### src/rtl/solver_pkg.sv
// Shared encodings and constants for the solver dispatch slice.
package solver_pkg;

    localparam logic [2:0] ST_IDLE    = 3'd0;
    localparam logic [2:0] ST_CFG     = 3'd1;
    localparam logic [2:0] ST_LOAD_RE = 3'd2;
    localparam logic [2:0] ST_LOAD_IM = 3'd3;
    localparam logic [2:0] ST_START   = 3'd4;

    localparam logic [15:0] ITER_LIMIT_HIT = 16'hFFFF;
    localparam logic [1:0]  GUARD_CYCLES   = 2'd2;

endpackage

### src/rtl/solver_dispatch_rr_arbiter.sv
// Round-robin arbiter: first asserted request at or after ptr wins.
module rr_arbiter #(
    parameter int unsigned N = 4
) (
    input  logic [N-1:0] req,
    input  logic [3:0]   ptr,
    output logic [N-1:0] grant,
    output logic         valid
);

    int unsigned idx;

    always_comb begin
        grant = '0;
        valid = 1'b0;
        idx   = 0;
        for (int unsigned k = 0; k < N; k++) begin
            idx = (32'(ptr) + k) % N;
            if (!valid && req[idx]) begin
                grant[idx] = 1'b1;
                valid      = 1'b1;
            end
        end
    end

endmodule

### src/rtl/solver_dispatch.sv
// Loads pixel jobs into idle solvers and returns their iteration counts round-robin.
module solver_dispatch
    import solver_pkg::*;
#(
    parameter int unsigned NUM_SOLVERS     = 4,
    parameter int unsigned LIMB_INDEX_BITS = 6,
    parameter int unsigned LIMB_BITS       = 32,
    parameter int unsigned ID_BITS         = 16
) (
    input  logic                       clock,
    input  logic                       reset,
    input  logic                       cfg_valid,
    output logic                       cfg_ready,
    input  logic [LIMB_INDEX_BITS-1:0] cfg_num_limbs,
    input  logic [15:0]                cfg_iter_lim,
    input  logic                       job_valid,
    output logic                       job_ready,
    input  logic [ID_BITS-1:0]         job_id,
    input  logic                       limb_valid,
    output logic                       limb_ready,
    input  logic [LIMB_BITS-1:0]       limb_data,
    output logic [NUM_SOLVERS-1:0]     sol_wr_real_en,
    output logic [NUM_SOLVERS-1:0]     sol_wr_imag_en,
    output logic [LIMB_INDEX_BITS-1:0] sol_wr_ind,
    output logic [LIMB_BITS-1:0]       sol_limb_data,
    output logic                       sol_wr_num_limbs_en,
    output logic                       sol_wr_iter_lim_en,
    output logic [LIMB_INDEX_BITS-1:0] sol_num_limbs,
    output logic [15:0]                sol_iter_lim,
    output logic [NUM_SOLVERS-1:0]     sol_start,
    input  logic [NUM_SOLVERS-1:0]     sol_out_ready,
    input  logic [16*NUM_SOLVERS-1:0]  sol_iteration_count,
    output logic                       res_valid,
    input  logic                       res_ready,
    output logic [ID_BITS-1:0]         res_id,
    output logic [15:0]                res_iter,
    output logic [3:0]                 res_solver,
    output logic                       idle
);

    logic [2:0]                 state;
    logic [NUM_SOLVERS-1:0]     busy, pending, free_mask, tgt_onehot, capture, hs_mask;
    logic [NUM_SOLVERS-1:0]     arb_req, grant;
    logic [1:0]                 guard [NUM_SOLVERS];
    logic [ID_BITS-1:0]         tag   [NUM_SOLVERS];
    logic [15:0]                count [NUM_SOLVERS];
    logic [3:0]                 target, lowest_free, rr_ptr, ptr_eff, nxt_solver;
    logic [ID_BITS-1:0]         job_id_q, nxt_id;
    logic [LIMB_INDEX_BITS-1:0] limb_cnt, num_limbs_q;
    logic [15:0]                iter_lim_q, nxt_iter;
    logic                       cfg_fire, job_fire, limb_fire, last_limb, res_hs, grant_valid;

    assign free_mask  = ~busy & ~pending;
    assign cfg_ready  = (state == ST_IDLE) && (busy == '0) && (pending == '0);
    assign idle       = cfg_ready;
    assign cfg_fire   = cfg_valid && cfg_ready;
    assign job_ready  = (state == ST_IDLE) && !cfg_fire && (|free_mask);
    assign job_fire   = job_valid && job_ready;
    assign limb_ready = (state == ST_LOAD_RE) || (state == ST_LOAD_IM);
    assign limb_fire  = limb_valid && limb_ready;
    assign last_limb  = (limb_cnt == num_limbs_q - LIMB_INDEX_BITS'(1));
    assign res_hs     = res_valid && res_ready;

    assign sol_wr_real_en      = (state == ST_LOAD_RE && limb_valid) ? tgt_onehot : '0;
    assign sol_wr_imag_en      = (state == ST_LOAD_IM && limb_valid) ? tgt_onehot : '0;
    assign sol_wr_ind          = limb_cnt;
    assign sol_limb_data       = limb_data;
    assign sol_wr_num_limbs_en = (state == ST_CFG);
    assign sol_wr_iter_lim_en  = (state == ST_CFG);
    assign sol_num_limbs       = num_limbs_q;
    assign sol_iter_lim        = iter_lim_q;
    assign sol_start           = (state == ST_START) ? tgt_onehot : '0;

    always_comb begin
        lowest_free = '0;
        for (int unsigned i = NUM_SOLVERS; i > 0; i--)
            if (free_mask[i-1]) lowest_free = 4'(i - 1);
    end

    always_comb begin
        for (int unsigned i = 0; i < NUM_SOLVERS; i++) begin
            tgt_onehot[i] = (target == 4'(i));
            hs_mask[i]    = res_hs && (res_solver == 4'(i));
            capture[i]    = busy[i] && (guard[i] == '0) && sol_out_ready[i];
        end
    end

    // The result being handed over this cycle is excluded so the next one can follow immediately.
    assign arb_req = pending & ~hs_mask;
    assign ptr_eff = !res_hs ? rr_ptr :
                     (res_solver == 4'(NUM_SOLVERS - 1)) ? 4'd0 : res_solver + 4'd1;

    rr_arbiter #(.N(NUM_SOLVERS)) u_rr_arbiter (
        .req   (arb_req),
        .ptr   (ptr_eff),
        .grant (grant),
        .valid (grant_valid)
    );

    always_comb begin
        nxt_id     = '0;
        nxt_iter   = '0;
        nxt_solver = '0;
        for (int unsigned i = 0; i < NUM_SOLVERS; i++) begin
            if (grant[i]) begin
                nxt_id     = tag[i];
                nxt_iter   = count[i];
                nxt_solver = 4'(i);
            end
        end
    end

    always_ff @(posedge clock) begin
        if (reset) begin
            state       <= ST_IDLE;
            busy        <= '0;
            pending     <= '0;
            target      <= '0;
            job_id_q    <= '0;
            limb_cnt    <= '0;
            num_limbs_q <= LIMB_INDEX_BITS'(1);
            iter_lim_q  <= '0;
            rr_ptr      <= '0;
            res_valid   <= 1'b0;
            res_id      <= '0;
            res_iter    <= '0;
            res_solver  <= '0;
            for (int unsigned i = 0; i < NUM_SOLVERS; i++) begin
                guard[i] <= '0;
                tag[i]   <= '0;
                count[i] <= '0;
            end
        end else begin
            case (state)
                ST_IDLE: begin
                    if (cfg_fire) begin
                        num_limbs_q <= (cfg_num_limbs == '0) ? LIMB_INDEX_BITS'(1) : cfg_num_limbs;
                        iter_lim_q  <= cfg_iter_lim;
                        state       <= ST_CFG;
                    end else if (job_fire) begin
                        job_id_q <= job_id;
                        target   <= lowest_free;
                        limb_cnt <= '0;
                        state    <= ST_LOAD_RE;
                    end
                end
                ST_CFG: state <= ST_IDLE;
                ST_LOAD_RE, ST_LOAD_IM: begin
                    if (limb_fire) begin
                        if (last_limb) begin
                            limb_cnt <= '0;
                            state    <= (state == ST_LOAD_RE) ? ST_LOAD_IM : ST_START;
                        end else begin
                            limb_cnt <= limb_cnt + LIMB_INDEX_BITS'(1);
                        end
                    end
                end
                ST_START: state <= ST_IDLE;
                default:  state <= ST_IDLE;
            endcase

            for (int unsigned i = 0; i < NUM_SOLVERS; i++) begin
                if (guard[i] != '0) guard[i] <= guard[i] - 2'd1;
                if (capture[i]) begin
                    busy[i]    <= 1'b0;
                    pending[i] <= 1'b1;
                    count[i]   <= sol_iteration_count[16*i +: 16];
                end
                if (hs_mask[i]) pending[i] <= 1'b0;
                if (state == ST_START && tgt_onehot[i]) begin
                    busy[i]  <= 1'b1;
                    guard[i] <= GUARD_CYCLES;
                    tag[i]   <= job_id_q;
                end
            end

            if (res_hs) rr_ptr <= ptr_eff;
            if (!res_valid || res_hs) begin
                res_valid <= grant_valid;
                if (grant_valid) begin
                    res_id     <= nxt_id;
                    res_iter   <= nxt_iter;
                    res_solver <= nxt_solver;
                end
            end
        end
    end

endmodule

### config.mk
export PLATFORM = asap7
export DESIGN_NAME = solver_dispatch
export DESIGN_NICKNAME = d
export VERILOG_FILES = /design/src/rtl/solver_pkg.sv /design/src/rtl/solver_dispatch_rr_arbiter.sv /design/src/rtl/solver_dispatch.sv
export SDC_FILE = /design/constraint.sdc
export NUM_CORES = 1
export LEC_CHECK = 0
export CORE_UTILIZATION = 40
export CORNER = BC
export DETAILED_ROUTE_END_ITERATION = 10
export DONT_BUFFER_PORTS = 1
export GPL_ROUTABILITY_DRIVEN = 0
export PLACE_DENSITY = 0.67
export RECOVER_POWER = 25
export SYNTH_ARGS = -nofsm -noshare
export SYNTH_HDL_FRONTEND = slang
export SYNTH_SLANG_ARGS = --single-unit
### constraint.sdc
# times in ps, capacitances in fF
create_clock -name clock -period 370 [get_ports clock]
set_clock_uncertainty 5 [all_clocks]
set_input_delay 55.5 -clock clock [delete_from_list [all_inputs] [get_ports clock]]
set_output_delay 55.5 -clock clock [all_outputs]
set_load 5 [all_outputs]
-- Word-level counts from Yosys, hierarchy flattened
Memories as Yosys holds them, arrays and structs flattened.
Index checks and enable logic that the tools add are counted.
- bits of input ports: 144
- bits in registers: 100
- word-level logic and storage cells: 269
- bits in writable memories: 136
- memories: 3
- output and inout bits: 115
- reductions and logical operators: 70
- $lt $le $gt $ge: 8
- equal/unequal tests: 16
- add/subtract/negate cells: 10
- bitwise logic cells: 25
- multiplexer cells: 118
- memories (memory ; depth ; bits a word ; rd ports ; clocked after memory_dff ; write ports ; RTL line ; source):
    count ; 4 ; 16 ; 4 ; 0 ; 4 ; solver_dispatch.sv:46 ; logic [15:0] count [NUM_SOLVERS];
    tag ; 4 ; 16 ; 4 ; 0 ; 4 ; solver_dispatch.sv:45 ; logic [ID_BITS-1:0] tag [NUM_SOLVERS];
    guard ; 4 ; 2 ; 4 ; 0 ; 4 ; solver_dispatch.sv:44 ; logic [1:0] guard [NUM_SOLVERS];
- operators by type and width (operator ; number):
    two-way mux 16 bit ; 16
    two-way mux 1 bit ; 59
    two-way mux 4 bit ; 14
    logical AND 1 bit ; 33
    two-way mux 6 bit ; 5
    two-way mux 2 bit ; 9
    nonzero test 2 bit ; 9
    == test 4 x 2 -> 1 bit (second input constant) ; 4
    logical NOT 4 bit ; 4
    bitwise OR 1 bit ; 16
    two-way mux 3 bit ; 5
    less-than comparator 2 x 3 -> 1 bit (second input constant) ; 4
    NOT 4 bit ; 3
    bitwise OR 4 bit ; 3
    case mux 6 bit (2 select lines) ; 1
    OR reduction 2 bit ; 5
    AND 4 bit ; 2
    binary-select mux 1 bit (select 2 bit) ; 4
    demux 1 bit (select 2 bit) ; 4
    == test 4 x 1 -> 1 bit (second input constant) ; 2
    >= comparator 2 x 1 -> 1 bit (second input constant) ; 4
    logical NOT 2 bit ; 4
    != test 2 bit (second input constant) ; 4
    subtractor 2 x 1 -> 2 bit (second input constant) ; 4
    20 further kinds ; 29

-- Depth between registers and ports, before layout
Gate-level depths: netlist of run 1.
- depth after elaboration: 20
- mapped depth: 13
- gate-level depth less buffers: 9

-- Hierarchy
A second synthesis of run 1 with hierarchy kept.
- cells, all modules: 1212
- area total of the unflattened synthesis: 158.047 µm²
- by module, submodules not included (module ; instances ; cells each ; sequential area each (µm²) ; area each (µm²)):
    solver_dispatch ; 1 ; 1192 ; 67.651 ; 155.889
    rr_arbiter ; 1 ; 20 ; 0.000 ; 2.158

-- Least setup slack after synthesis of run 1
OpenSTA, ideal clock, no wires.
- path type: register to register
- start: reg res_solver[0]
- end: reg res_id[0]
- path slack: 59.9 ps
- library setup time: 15.2 ps
- arrival time: 289.9 ps
- buffers on the path: 2
- period minus slack after synthesis: 310.1 ps
- required time: 349.8 ps
- stages on the path, launching flop included: 11
- path through: DFFHQNx1 > INVx2 > OR4x1 > OA211x2 > OR3x1 > AOI22x1 > AND2x2 > AO21x1 > BUFx3 > BUFx2 > OA31x2
- longest elaborated chain between the ends: 20
- elaborated cells on any way between the ends: 66
- classes of those cells: add/sub (4); order compare (8); eq/ne (3); mux (30); bitwise (5); reduce/logical (16)
- ends and longest elaborated chain (what ; RTL line ; source):
    from (decl) ; solver_dispatch.sv:37 ; output logic [3:0] res_solver,
    from (signal assigned) ; solver_dispatch.sv:183 ; res_solver <= nxt_solver;
    branches (longest 20 deep; another with adder 4 x 1 -> 4 bit) ; -- ;
    to (signal assigned) ; solver_dispatch.sv:181 ; res_id <= nxt_id;
    to (decl) ; solver_dispatch.sv:35 ; output logic [ID_BITS-1:0] res_id,
Parallel ways; which one is timed is not known. The select of a mux whose other input is x is not followed.
A chain may end at the register's enable or synchronous reset.

-- Final worst setup path of run 1
- start: reg res_solver[0]
- end: reg res_id[10]
Same word-level chain as after synthesis.

==> results list, run 1 <==
- Full die area: 471.8 sq um
* Peak Freq: just under 3 GHz
- For the pin with the worst max-slew slack, the measured transition is approximately 160 ps.
- Counting flops with an async set or reset pin after synthesis yields a share of 0%.
* Unrepaired setup endpoints after global routing: false
* Delay of the slowest critical-path stage: 56 ps
- Entering global routing, the biggest net connects 56 pins.
- By startpoint and endpoint, the worst setup path is classified as reg -> reg.
- Portion of synthesized cell area occupied by the leading cell type: 43.12%
- The first routing iteration left 388 violations.
* Total of flip-flops plus latches after synthesis: 230
- Layout-stage area growth over the synthesis result: 11.54%
- Count of different cell masters after synthesis: 42
- Buffers placed on the I/O ports in this run total 0.
- Final-report setup violation count: 0
* Synth Warn #: 1
* Synth area leader: DFFHQNx1_ASAP7_75t_R
* Number of sinks driven by the clock tree: 230
* Total leakage power: 105.8 nW
- Fill cell instance count of the final layout: 1799
- Post-route ant nets: 0
- Utilization of the core after routing: 45.41%
* N_diodes: 0
- Netlist area before placement: 155.6 sq um
- Series of cell instances along the critical path: INVx2 > OR4x1 > OA211x2 > OR3x1 > AO22x1 > OA211x2 > AO21x1 > BUFx3 > OA21x2 > AOI221x1
- The worst setup path is captured at a flop.
* Standard cell core area: 382.1 sq um
- Number of violations of the max-capacitance limit: 0
* Most Frequent Cell on Critical Path: OA211x2_ASAP7_75t_R
* Clock slew at the register clock pins of the worst setup and hold paths: around 12 ps
* DRC violation count after routing: 0
- Final hold violation count: 0
- Max-slew violation count: 0
- Die height: 21.72 microns
- The initial utilization of the core area, before any placement, comes to 40.71%.
- For this run, the leading register cell type out of synthesis is DFFHQNx1_ASAP7_75t_R.
* Outcome: completed
- The cell sitting at the root of the clock tree is a BUFx4_ASAP7_75t_R.
* Category of the worst setup path launch point: flop
- The via count of the first global-routing pass is 10250.
* Via count: approximately 11000
- Most common cell in the netlist: DFFHQNx1_ASAP7_75t_R
- Relative slew slack: between 50% and 60%
- Mean instance size in the synthesized netlist: between 0.1 and 0.15 sq um
* Gates resized, CTS repair: 0
* Final-layout setup total negative slack: 0 ps
* Sequential share of the synthesized area: 43.12%
- Ranking of synthesized cells by area: DFFHQNx1_ASAP7_75t_R 43%, OA211x2_ASAP7_75t_R 13%, NAND2x1_ASAP7_75t_R 9.0%, BUFx2_ASAP7_75t_R 5.4%, OA21x2_ASAP7_75t_R 3.4%
- CTS max path bufs: 3
- Across every metal layer, demand over resource in global routing totals between 8 and 9%.
* Via-per-instance ratio: 7.853
- DPL Wire Length: 2359 microns
* Required @ worst endpoint: roughly 420 ps
- Max rail drop VDD: ~7400 uV
- Critical Path Slowest Stage Cell: DFFHQNx1_ASAP7_75t_R
- TritonCTS built the clock tree.
- Of the available clock period, the critical path in the final layout requires 92.60%.
- Number of buffers created by CTS: 28
- H-tree levels: 1
- The net count of the finished layout is 1403.
- The floorplan has 72 rows.
- Arr. time, crit path: 397 ps
- Top post-synthesis cells by count: 230 x DFFHQNx1_ASAP7_75t_R, 176 x OA211x2_ASAP7_75t_R, 160 x NAND2x1_ASAP7_75t_R
- After detailed routing, the average wire length per cell comes to about 2.6 microns.
* Cell count after synthesis: 1125
* Ratio of cells with drive above 1 in the final layout: 44.90%
- The min-delay analysis places its worst path in the category in -> reg.
- In this run the power density over the cells is a little under 20000 nW/um^2.
- Clock latency of the later-clocked register in the worst-skew pair: 77 ps
- 259 I/O pins were placed.
- Min Clock Period, post-route: 342.6 ps
- For this run the aggregate overflow at the end of global routing stands at 0.
- X dimension of the die: 21.72 microns
- CP Max Fanout: 21
- Quantity of hold-fixing buffers added after cts: 210
- Setup Fix Bufs, Post-CTS: 0
- The first global-routing pass estimated 5499 microns of wire.
- Number of iterations in the first detailed-routing pass: 4
- DRT Wirelength: between 3000 and 4000 microns
## through the flow
step | cell area (sq um) | hold WS [ps] | setup WS [ps] | total power [W] | cells
2_1_floorplan | 155.6 | 34.20 | 59.92 | 0.002505 | 1126
3_3_place_gp | 151.6 | 35.39 | 34.07 | 0.002538 | 1163
3_5_place_dp | 151.6 | 35.65 | 31.75 | 0.002545 | 1163
4_1_cts | 173.6 | 3.108 | 30.75 | 0.003380 | 1418
5_1_grt | 173.5 | 0.6357 | 14.68 | 0.003471 | 1418
6_report | 173.5 | 6.173 | 27.37 | 0.003373 | 1418
## state kept, by name, indices dropped and copies added, names as in the netlist
signal	flops
target	2
count	64
rr_ptr	2
sol_wr_ind	6
sol_iter_lim	16
res_iter	16
res_id	16
guard	8
pending	4
job_id_q	16
sol_num_limbs	6
busy	4
state	3
res_solver	2
res_valid	1
tag	64
## where the power goes
| part | total (W) | leakage [nW] | switching, W | internal [W] |
|---|---|---|---|---|
| registers | 0.00126 | 37.7 | 0.0000879 | 0.00117 |
| clock network | 0.000781 | 5.60 | 0.000341 | 0.000440 |
| logic | 0.00133 | 62.5 | 0.000833 | 0.000498 |
## kinds of logic (layout without fill, tap and decap cells)
family / Yosys count / count (layout) / synth area share [%]
other: 1 / 2 / 0.02812
and+or+nand+nor: 270 / 270 / 15.82
xor gates and xnor gates: 7 / 7 / 0.7311
AOI/OAI and AO/OA: 368 / 368 / 30.15
DFF: 230 / 230 / 43.12
buffers and inverters: 249 / 397 / 10.15
## layout make-up
| class | count | area (sq um) | share of cell area (%) |
|---|---|---|---|
| Clock inverter | 2 | 0.1895 | 0.1092 |
| Tap cell | 144 | 4.199 | 2.420 |
| Sequential cell | 230 | 67.07 | 38.66 |
| Timing Repair Buffer | 235 | 17.64 | 10.17 |
| Inverter | 117 | 5.190 | 2.992 |
| Tie cell | 2 | 0.08748 | 0.05042 |
| Clock buffer | 43 | 6.474 | 3.731 |
| Multi-Input combinational cell | 645 | 72.65 | 41.87 |
## cells in the final DEF (no fill, tap or decap), drive strengths merged, types with 3 or more instances in the layout
master	n
OA222	17
DFFHQN	230
OR3	13
OA21	52
AND2	12
AO21	34
AOI221	18
AO221	4
OR4	14
AOI21	3
AND4	10
NAND3	3
BUF	278
INV	119
NOR3	4
AND3	26
OA31	16
OR2	6
OA211	176
OAI22	30
AOI22	3
NOR2	19
OAI21	5
NAND2	161
AOI211	5
XNOR2	6
## final timing paths
kind	from	end	slack (ps)	cells past startpoint
min reg2reg	guard[1][0]$_SDFFCE_PP0P_	guard[1][0]$_SDFFCE_PP0P_	36	1
max reg2reg	res_solver[0]$_SDFFE_PP0P_	res_id[10]$_SDFFE_PP0P_	27	10
max	res_solver[0]$_SDFFE_PP0P_	res_id[10]$_SDFFE_PP0P_	27	10
min	sol_iteration_count[42]	count[2][10]$_SDFFCE_PN0P_	6	3
## layer usage
| layer | part of all wire, % | routed length, microns | GRT usage [%] |
|---|---|---|---|
| M4 | 9.9 | 358 | 2.811 |
| M2 | 38 | 1358 | 19.83 |
| M3 | 46 | 1670 | 17.46 |
| M5 | 6.2 | 225 | 3.369 |
| M7 | 0 | 0 | 0 |
| M6 | 0.055 | 2 | 0.05266 |
## worst max-delay path, delay by kind of cell, from the launching register on
family                 cells  cell delay [ps]
and+or+nand+nor            2               65
AOI/OAI and AO/OA          6              136
buffers and inverters      2               57
DFF                        1               56
(Power assumes the default switching activity.)
==> run 2: changes to the inputs <==
- CAP_MARGIN: unset -> 40
- clock period: 370 -> 380 ps (I/O delays scaled with it)
==> run 2 against run 1 <==
Combinational power barely moved. Setup slack improved by 2.3 ps. Sequential share of layout area fell by 0.25 points. Design area rose by 0.64%. Final cell count rose by 0.56%. Die area did not move.
==> results list, run 2 (synthesis gave the netlist of run 1 again) <==
- The run finished with clean final reports.
- The cell area after layout was 174.6 sq um (+0.64%).
* Relative slew slack: 51.27% (+0.25 points)
- The clock share of power came to 23.6% (+0.4 points).
- From synthesis to final layout, the design area changed by 12.25%.
- The root buffer cell chosen for the clock tree is BUFx4_ASAP7_75t_R.
* Initial standard-cell utilization of the core: 40.71% (unchanged)
- Switching part of the total power: 37.33% (-0.083 points)
- The count of input and output buffers is 0 (unchanged).
* GRT Residual Overflow: 0 (unchanged)
* Transition time at the pin with the least slew margin: 155.9 ps (-0.8129 ps)
- The worst setup path is captured at a flop.
- The overall via count from detail_route came to 11210 (+0.68%).
- The post-placement cell area was 152.0 sq um (+0.27%).
- Number of buffers created by CTS: 28 (unchanged)
- Combinational cell fraction of total power: 39.2% (-0.3 points)
- Most used cells in the layout excluding fill and tap cells: 230 x DFFHQNx1_ASAP7_75t_R, 221 x BUFx2_ASAP7_75t_R, 176 x OA211x2_ASAP7_75t_R
- The final critical-path required period was 350.4 ps (+7.735 ps).
- The final number of hold-violating endpoints came to 0 (unchanged).
- The number of sinks on the clock net was 230 (unchanged).
* Clock slew at the register clock pins of the worst setup and hold paths: 13 ps (about the same)
* GR Util All Layers: 8.854% (-0.039 points)
- Number of global-route vias before repair: 10290 (+0.33%)
- The x dimension of the die was 21.72 microns (unchanged).
- Delay of the slowest critical-path stage: 56 ps (about the same)
- Max rail drop VDD: 6217 uV (-16%)
* N_diodes: 0 (unchanged)
- The number of slew-limit violations in the final report was 0 (unchanged).
- DRT Wirelength: 3587 microns (-0.80%)
* DRC violation count after routing: 0 (unchanged)
* Critical Path Slowest Stage Cell: DFFHQNx1_ASAP7_75t_R
* Ratio of cells with drive above 1 in the final layout: 45.24% (+0.34 points)
- DPL Wire Length: 2381 microns (+0.95%)
- The critical path goes through INVx2 > OR4x1 > OA211x2 > OR3x1 > AO22x1 > OA211x2 > AO21x2 > BUFx3 > OA222x2 > AOI221x1.
- Final-report setup violation count: 0 (unchanged)
- The library cell used most frequently in the layout, excluding fill and tap cells, is DFFHQNx1_ASAP7_75t_R.
- CP Max Fanout: 13 (-38%)
- The internal power of the cells came to 0.002076 W (-1.6%).
* Die height: 21.72 microns (unchanged)
- Power density over the cells: 18980 nW/um^2 (-2.4%)
- Pin count of the biggest net entering global routing: 83 (+48%)
- The number of core rows came to 72 (unchanged).
- The die outline area was 471.8 sq um (unchanged).
* CTS max path bufs: 3 (unchanged)
- Via-per-instance ratio: 7.863 (+0.12%)
- Worst min-delay path category: in -> reg
- Most Frequent Cell on Critical Path: OA211x2_ASAP7_75t_R
* Required @ worst endpoint: 432 ps (+8 ps)
- Setup repair after global routing left no endpoint under its margin.
- Routed WL per cell: 2.515 microns (-1.4%)
- The sequential power share was 37.1% (-0.3 points).
* Number of violations of the max-capacitance limit: 0 (unchanged)
- Post-route ant nets: 0 (unchanged)
- The area of the core region came to 382.1 sq um (unchanged).
- Critical path class: reg -> reg
* Global-route wire length before repair: 5488 microns (-0.20%)
* Total leakage power: 107.0 nW (+1.1%)
- The clock latency reported for the late side of the worst-skew pair came to 74 ps (-3 ps).
- The highest attainable clock frequency is 2.854 GHz (-2.2%).
- H-tree levels: 1 (unchanged)
- Final-layout setup total negative slack: 0 ps (unchanged)
* I/O Pins: 259 (unchanged)
* Period Utilization, post-route: 92.20% (-0.40 points)
* Top flop regs: count (64), tag (64)
* Arr. time, crit path: 403 ps (+6 ps)
- Net count of the finished layout: 1404 (+0.071%)
- STA classifies the critical path startpoint as a flop.
- The buffer count from post-CTS setup fixing is 0 (unchanged).
* Switch Pwr: 0.001237 W (-2.0%)
- The violation count after the first detailed-routing iteration came to 269 (-31%).
- TritonCTS built the clock tree.
- Number of iterations in the first detailed-routing pass: 4 (unchanged)
-- run 2: final timing paths --
check / start / end / slack, ps / cells after the start
min: job_valid / target[1]$_SDFFE_PP0P_ / 4 / 3
max reg2reg: res_solver[0]$_SDFFE_PP0P_ / res_id[3]$_SDFFE_PP0P_ / 30 / 10
max: res_solver[0]$_SDFFE_PP0P_ / res_id[3]$_SDFFE_PP0P_ / 30 / 10
min reg2reg: guard[1][0]$_SDFFCE_PP0P_ / guard[1][0]$_SDFFCE_PP0P_ / 37 / 1
-- run 2: critical path, delay by kind of cell (launching register included) --
family,cells,cell delay (ps)
buffers and inverters,2,51
flip-flops,1,56
AO/OA/AOI/OAI,6,147
AND/OR/NAND/NOR,2,66
-- run 2: per-stage QoR --
stage	hold slack, ps	instances	power, W	setup WS (ps)	utilization, %
2_1_floorplan	34.20	1126	0.002439	69.92	-
3_3_place_gp	35.35	1164	0.002481	40.04	39.72
3_5_place_dp	35.99	1165	0.002485	37.82	39.79
4_1_cts	0.02669	1425	0.003322	32.95	45.63
5_1_grt	1.591	1426	0.003411	21.46	45.70
6_report	4.073	1426	0.003314	29.64	45.70
-- run 2: cell type report --
class | count | area (sq um)
clock buffers | 49 | 6.955
clock inverters | 3 | 0.2187
fillers | 1844 | 207.5
inverters | 117 | 5.190
multi-input cells | 645 | 72.65
flip-flops and latches | 230 | 67.07
well taps | 144 | 4.199
tie cells | 2 | 0.08748
repair buffers | 236 | 18.24
-- run 2: power groups by stage --
stage	combinational, W	sequential [W]	clock, W
after floorplan	0.00120	0.00124	0
after CTS	0.00130	0.00123	0.000793
after global routing	0.00135	0.00124	0.000821
after detailed placement	0.00123	0.00126	0
after global placement	0.00122	0.00126	0
final	0.00130	0.00123	0.000783
-- run 2: what timing repair did --
action | 4_1_cts | 5_1_grt
gates resized for setup | 0 | 0
endpoints found under the hold margin | 142 | 0
hold buffers | 208 | 0
-- run 2: layer usage --
| layer | up-vias | GRT usage (%) | routed length [microns] | share of wire, % |
|---|---|---|---|---|
| M7 | - | 0 | 0 | 0 |
| M3 | 701 | 16.69 | 1613 | 45 |
| M5 | 6 | 3.402 | 233 | 6.5 |
| M4 | 250 | 2.697 | 375 | 10 |
| M1 | 4211 | - | - | - |
| M2 | 6044 | 20.63 | 1361 | 38 |
| M6 | 0 | 0.05266 | 4 | 0.11 |
==> run 3: changes to the inputs <==
- ABC_AREA: unset -> 1
- ABC_CLOCK_PERIOD_IN_PS: unset -> 380
- SETUP_SLACK_MARGIN: unset -> 30.0
==> run 3 against run 2 <==
Combinational power is 49% lower. Synthesized area rose by 4.8%. Register-to-register slack hardly changed.
==> results list, run 3 <==
- Initial standard-cell utilization of the core: 40.52% (-0.19 points)
- Power density over the cells: 13450 nW/um^2 (-29%)
- Transition time at the pin with the least slew margin: 130.4 ps (-25.50 ps)
- The x dimension of the die was 22.19 microns (+2.2%).
* Relative slew slack: 59.24% (+8.0 points)
* Total M4 wirelength after detailed routing: 493 microns (+31%)
- The highest attainable clock frequency was 2.862 GHz (+0.27%).
* Count of different cell masters after synthesis: 34 (-19%)
- The largest total area in the synthesized netlist belongs to DFFHQNx1_ASAP7_75t_R.
- The global-route total usage across every layer was 9.572% (+0.72 points).
- The area of the core region came to 402.4 sq um (+5.3%).
* DRC violation count after routing: 0 (unchanged)
* Required @ worst endpoint: 440 ps (+8 ps)
- The total congestion overflow after global routing came to 0 (unchanged).
- TritonCTS built the clock tree.
- The register bit total from synthesis is 230 (unchanged).
* Internal: 0.001750 W (-16%)
* WL M2: 1490 microns (+9.5%)
* Fill cell instance count of the final layout: 1863 (+1.0%)
- Most used cells in the layout excluding fill and tap cells: 290 x BUFx2_ASAP7_75t_R, 253 x INVx1_ASAP7_75t_R, 228 x DFFHQNx1_ASAP7_75t_R
- Hold Worst Slack: 3.757 ps (-0.3158 ps)
- The height of the die was 22.19 microns (+2.2%).
- Ranking of synthesized cells by area: DFFHQNx1_ASAP7_75t_R 41%, AOI21x1_ASAP7_75t_R 13%, AO22x1_ASAP7_75t_R 10%, INVx1_ASAP7_75t_R 6.8%, NOR3x1_ASAP7_75t_R 3.5%
* Min Clock Period, post-route: 349.4 ps (-0.9571 ps)
* Critical Path Slowest Stage Cell: DFFHQNx1_ASAP7_75t_R
- N_diodes: 0 (unchanged)
- Worst setup EP type: flop
- Outcome: completed
- Net count of the finished layout: 1631 (+16%)
- Period Utilization, post-route: 91.95% (-0.25 points)
* Pin count of the biggest net entering global routing: 39 (-53%)
- Post-route ant nets: 0 (unchanged)
* Delay of the slowest critical-path stage: 58 ps (+3 ps)
- The count of synthesis-stage warnings from yosys was 1 (unchanged).
* Cells on Worst Hold Path: 3 (unchanged)
- The number of cells on the worst reg-to-reg path is 14 (+4).
- The clock share of power is 30.9% (+7.3 points).
- The number of buffers created by CTS came to 27 (-3.6%).
- Critical path class: reg -> reg
* CTS max path bufs: 3 (unchanged)
- M3 routed wirelength: 1882 microns (+17%)
* Predominant post-synthesis flop cell: DFFHQNx1_ASAP7_75t_R
- The final number of hold-violating endpoints is 0 (unchanged).
- Part of the total power dissipated in sequential elements: 43.3% (+6.2 points)
- The tightest min-delay check is of the in -> reg type.
- Top flop regs: count (64), tag (64)
- Clock slew at the register clock pins of the worst setup and hold paths: 12 ps (about the same)
* Clock root cell: BUFx4_ASAP7_75t_R
- Most common library cell in the layout ignoring fill and taps: BUFx2_ASAP7_75t_R
* Top post-synthesis cells by count: 254 x INVx1_ASAP7_75t_R, 230 x DFFHQNx1_ASAP7_75t_R, 175 x AOI21x1_ASAP7_75t_R
- The share of flip-flops with an asynchronous set or reset after synthesis was 0% (unchanged).
- Combinational cell fraction of total power: 25.8% (-13 points)
* Number of input and output port buffers inserted: 0 (unchanged)
- Total leakage power: 111.4 nW (+4.0%)
- The share of post-route cells with drive strength above 1 came to 31.12% (-14 points).
- Stages on worst setup path: 14 (+4)
* Layout-stage area growth over the synthesis result: 16.08%
* Buffer and inverter count on the worst path: 3 (+1)
- The mean area per synthesized cell was 0.1300 sq um (-5.9%).
- Switch Pwr: 0.0007952 W (-36%)
- Switching part of the total power: 31.24% (-6.1 points)
- Netlist area before placement: 163.1 sq um (+4.8%)
- Most common cell in the netlist: INVx1_ASAP7_75t_R
- Cell Rows: 74 (+2.8%)
- The first-pass iteration count of the detailed router was 4 (unchanged).
- The setup TNS was 0 ps (unchanged).
- Clock latency of the later-clocked register in the worst-skew pair: 76 ps (+2 ps)
- The sequential share of the synthesized area was 41.13% (-2.0 points).
- The signal on the critical path passes through NOR2x1 > AOI21x1 > NOR2x1 > NOR2x1 > NAND2x1 > NAND2x2 > NOR3x2 > INVx3 > NOR2x2 > NOR2x2 > INVx2 > BUFx6f > AO21x1 > AOI21x1.
* DRT Wirelength: 3993 microns (+11%)
- Routed WL per cell: 2.413 microns (-4.1%)
- Number of violations of the max-capacitance limit: 0 (unchanged)
- Arr. time, crit path: 409 ps (+7 ps)
- The violation count after the first detailed-routing iteration came to 176 (-35%).
* Number of global-route vias before repair: 11090 (+7.8%)
- I/O Pins: 259 (unchanged)
- Global-route wire length before repair: 5982 microns (+9.0%)
- The number of slew-limit violations in the final report was 0 (unchanged).
* Via-per-instance ratio: 7.121 (-9.4%)
- The die outline area was 492.4 sq um (+4.4%).
* Category of the worst setup path launch point: flop
- Unrepaired setup endpoints after global routing: false
- CP Max Fanout: 27 (+14)
- The synthesized instance count was 1254 (+11%).
- The number of sinks on the clock net was 230 (unchanged).
- The deepest level of the CTS H-tree is 1 (unchanged).
- The overall via count from detail_route is 11790 (+5.1%).
* Max rail drop VDD: 4476 uV (-28%)
- Final-report setup violation count: 0 (unchanged)
* DPL Wire Length: 2562 microns (+7.6%)
- On the critical path the largest part of the delay comes from simple AND/OR/NAND/NOR gates.
- Portion of synthesized cell area occupied by the leading cell type: 41.13% (-2.0 points)
- Most Frequent Cell on Critical Path: NOR2x1_ASAP7_75t_R
run 3: cell type report:
cell class	count	area, sq um	share of cell area [%]
multi-input cells	661	76.01	40.15
flip-flops and latches	230	67.10	35.45
repair buffers	305	23.24	12.28
inverters	260	11.53	6.093
clock buffers	48	6.896	3.643
well taps	148	4.316	2.280
clock inverters	1	0.1166	0.06162
tie cells	2	0.08748	0.04621
run 3: final timing paths:
check	start	end	slack [ps]
max	res_valid$_SDFFE_PP0P_	res_iter[2]$_SDFFE_PP0P_	31
min	job_id[2]	job_id_q[2]$_SDFFE_PP0P_	4
max reg2reg	res_valid$_SDFFE_PP0P_	res_iter[2]$_SDFFE_PP0P_	31
min reg2reg	tag[1][6]$_SDFFCE_PN0P_	res_id[6]$_SDFFE_PP0P_	37
run 3: metrics by stage:
step                instance area [sq um]  cells  total power, W  util (%)  worst slack [ps]
global route                        189.3   1655        0.002615     47.04             23.54
global placement                    160.9   1317        0.001701     39.97             30.12
finish                              189.3   1655        0.002545     47.04             30.60
CTS                                 187.0   1628        0.002545     46.47             34.83
detailed placement                  160.9   1317        0.001706     39.97             26.20
floorplan                           163.1   1255        0.001688         -             69.81
run 3: timing repair:
| item | CTS | global route |
|---|---|---|
| hold endpoints to repair | 115 | 16 |
| setup endpoints to repair | 8 | 28 |
| pin swaps | 0 | 3 |
| gates resized for setup | 2 | 3 |
| setup buffers | 0 | 11 |
| hold buffers | 262 | 16 |
run 3: cell families (layout without fill, tap and decap cells):
kind of cell	Yosys count	after routing	share of synthesized area, %
AO/OA/AOI/OAI	445	445	31.72
XOR/XNOR	11	11	1.091
buffers and inverters	362	614	12.20
flip-flops	230	230	41.13
other	1	2	0.02682
AND/OR/NAND/NOR	205	205	13.83
run 3: worst register-to-register path, stage by stage, from the launching register on:
cell	delay (ps)
DFFHQNx1_ASAP7_75t_R	58
NOR2x1_ASAP7_75t_R	41
AOI21x1_ASAP7_75t_R	28
NOR2x1_ASAP7_75t_R	15
NOR2x1_ASAP7_75t_R	16
NAND2x1_ASAP7_75t_R	13
NAND2x2_ASAP7_75t_R	14
NOR3x2_ASAP7_75t_R	24
INVx3_ASAP7_75t_R	14
NOR2x2_ASAP7_75t_R	9
NOR2x2_ASAP7_75t_R	11
INVx2_ASAP7_75t_R	15
BUFx6f_ASAP7_75t_R	24
AO21x1_ASAP7_75t_R	44
AOI21x1_ASAP7_75t_R	10
run 3: power by group through the flow:
stage	logic [W]	registers (W)	clock network [W]
6_report	0.000657	0.00110	0.000787
5_1_grt	0.000686	0.00111	0.000824
4_1_cts	0.000651	0.00110	0.000793
3_5_place_dp	0.000576	0.00113	0
3_3_place_gp	0.000571	0.00113	0
2_1_floorplan	0.000568	0.00112	0
run 3: metal layers:
layer  up-vias  global-route usage [%]  share of wire [%]
M7           -                       0                  0
M5           8                   1.775                3.1
M4         172                   3.544                 12
M6           0                 0.02566              0.025
M1        4570                       -                  -
M3         707                   19.67                 47
M2        6329                   21.54                 37
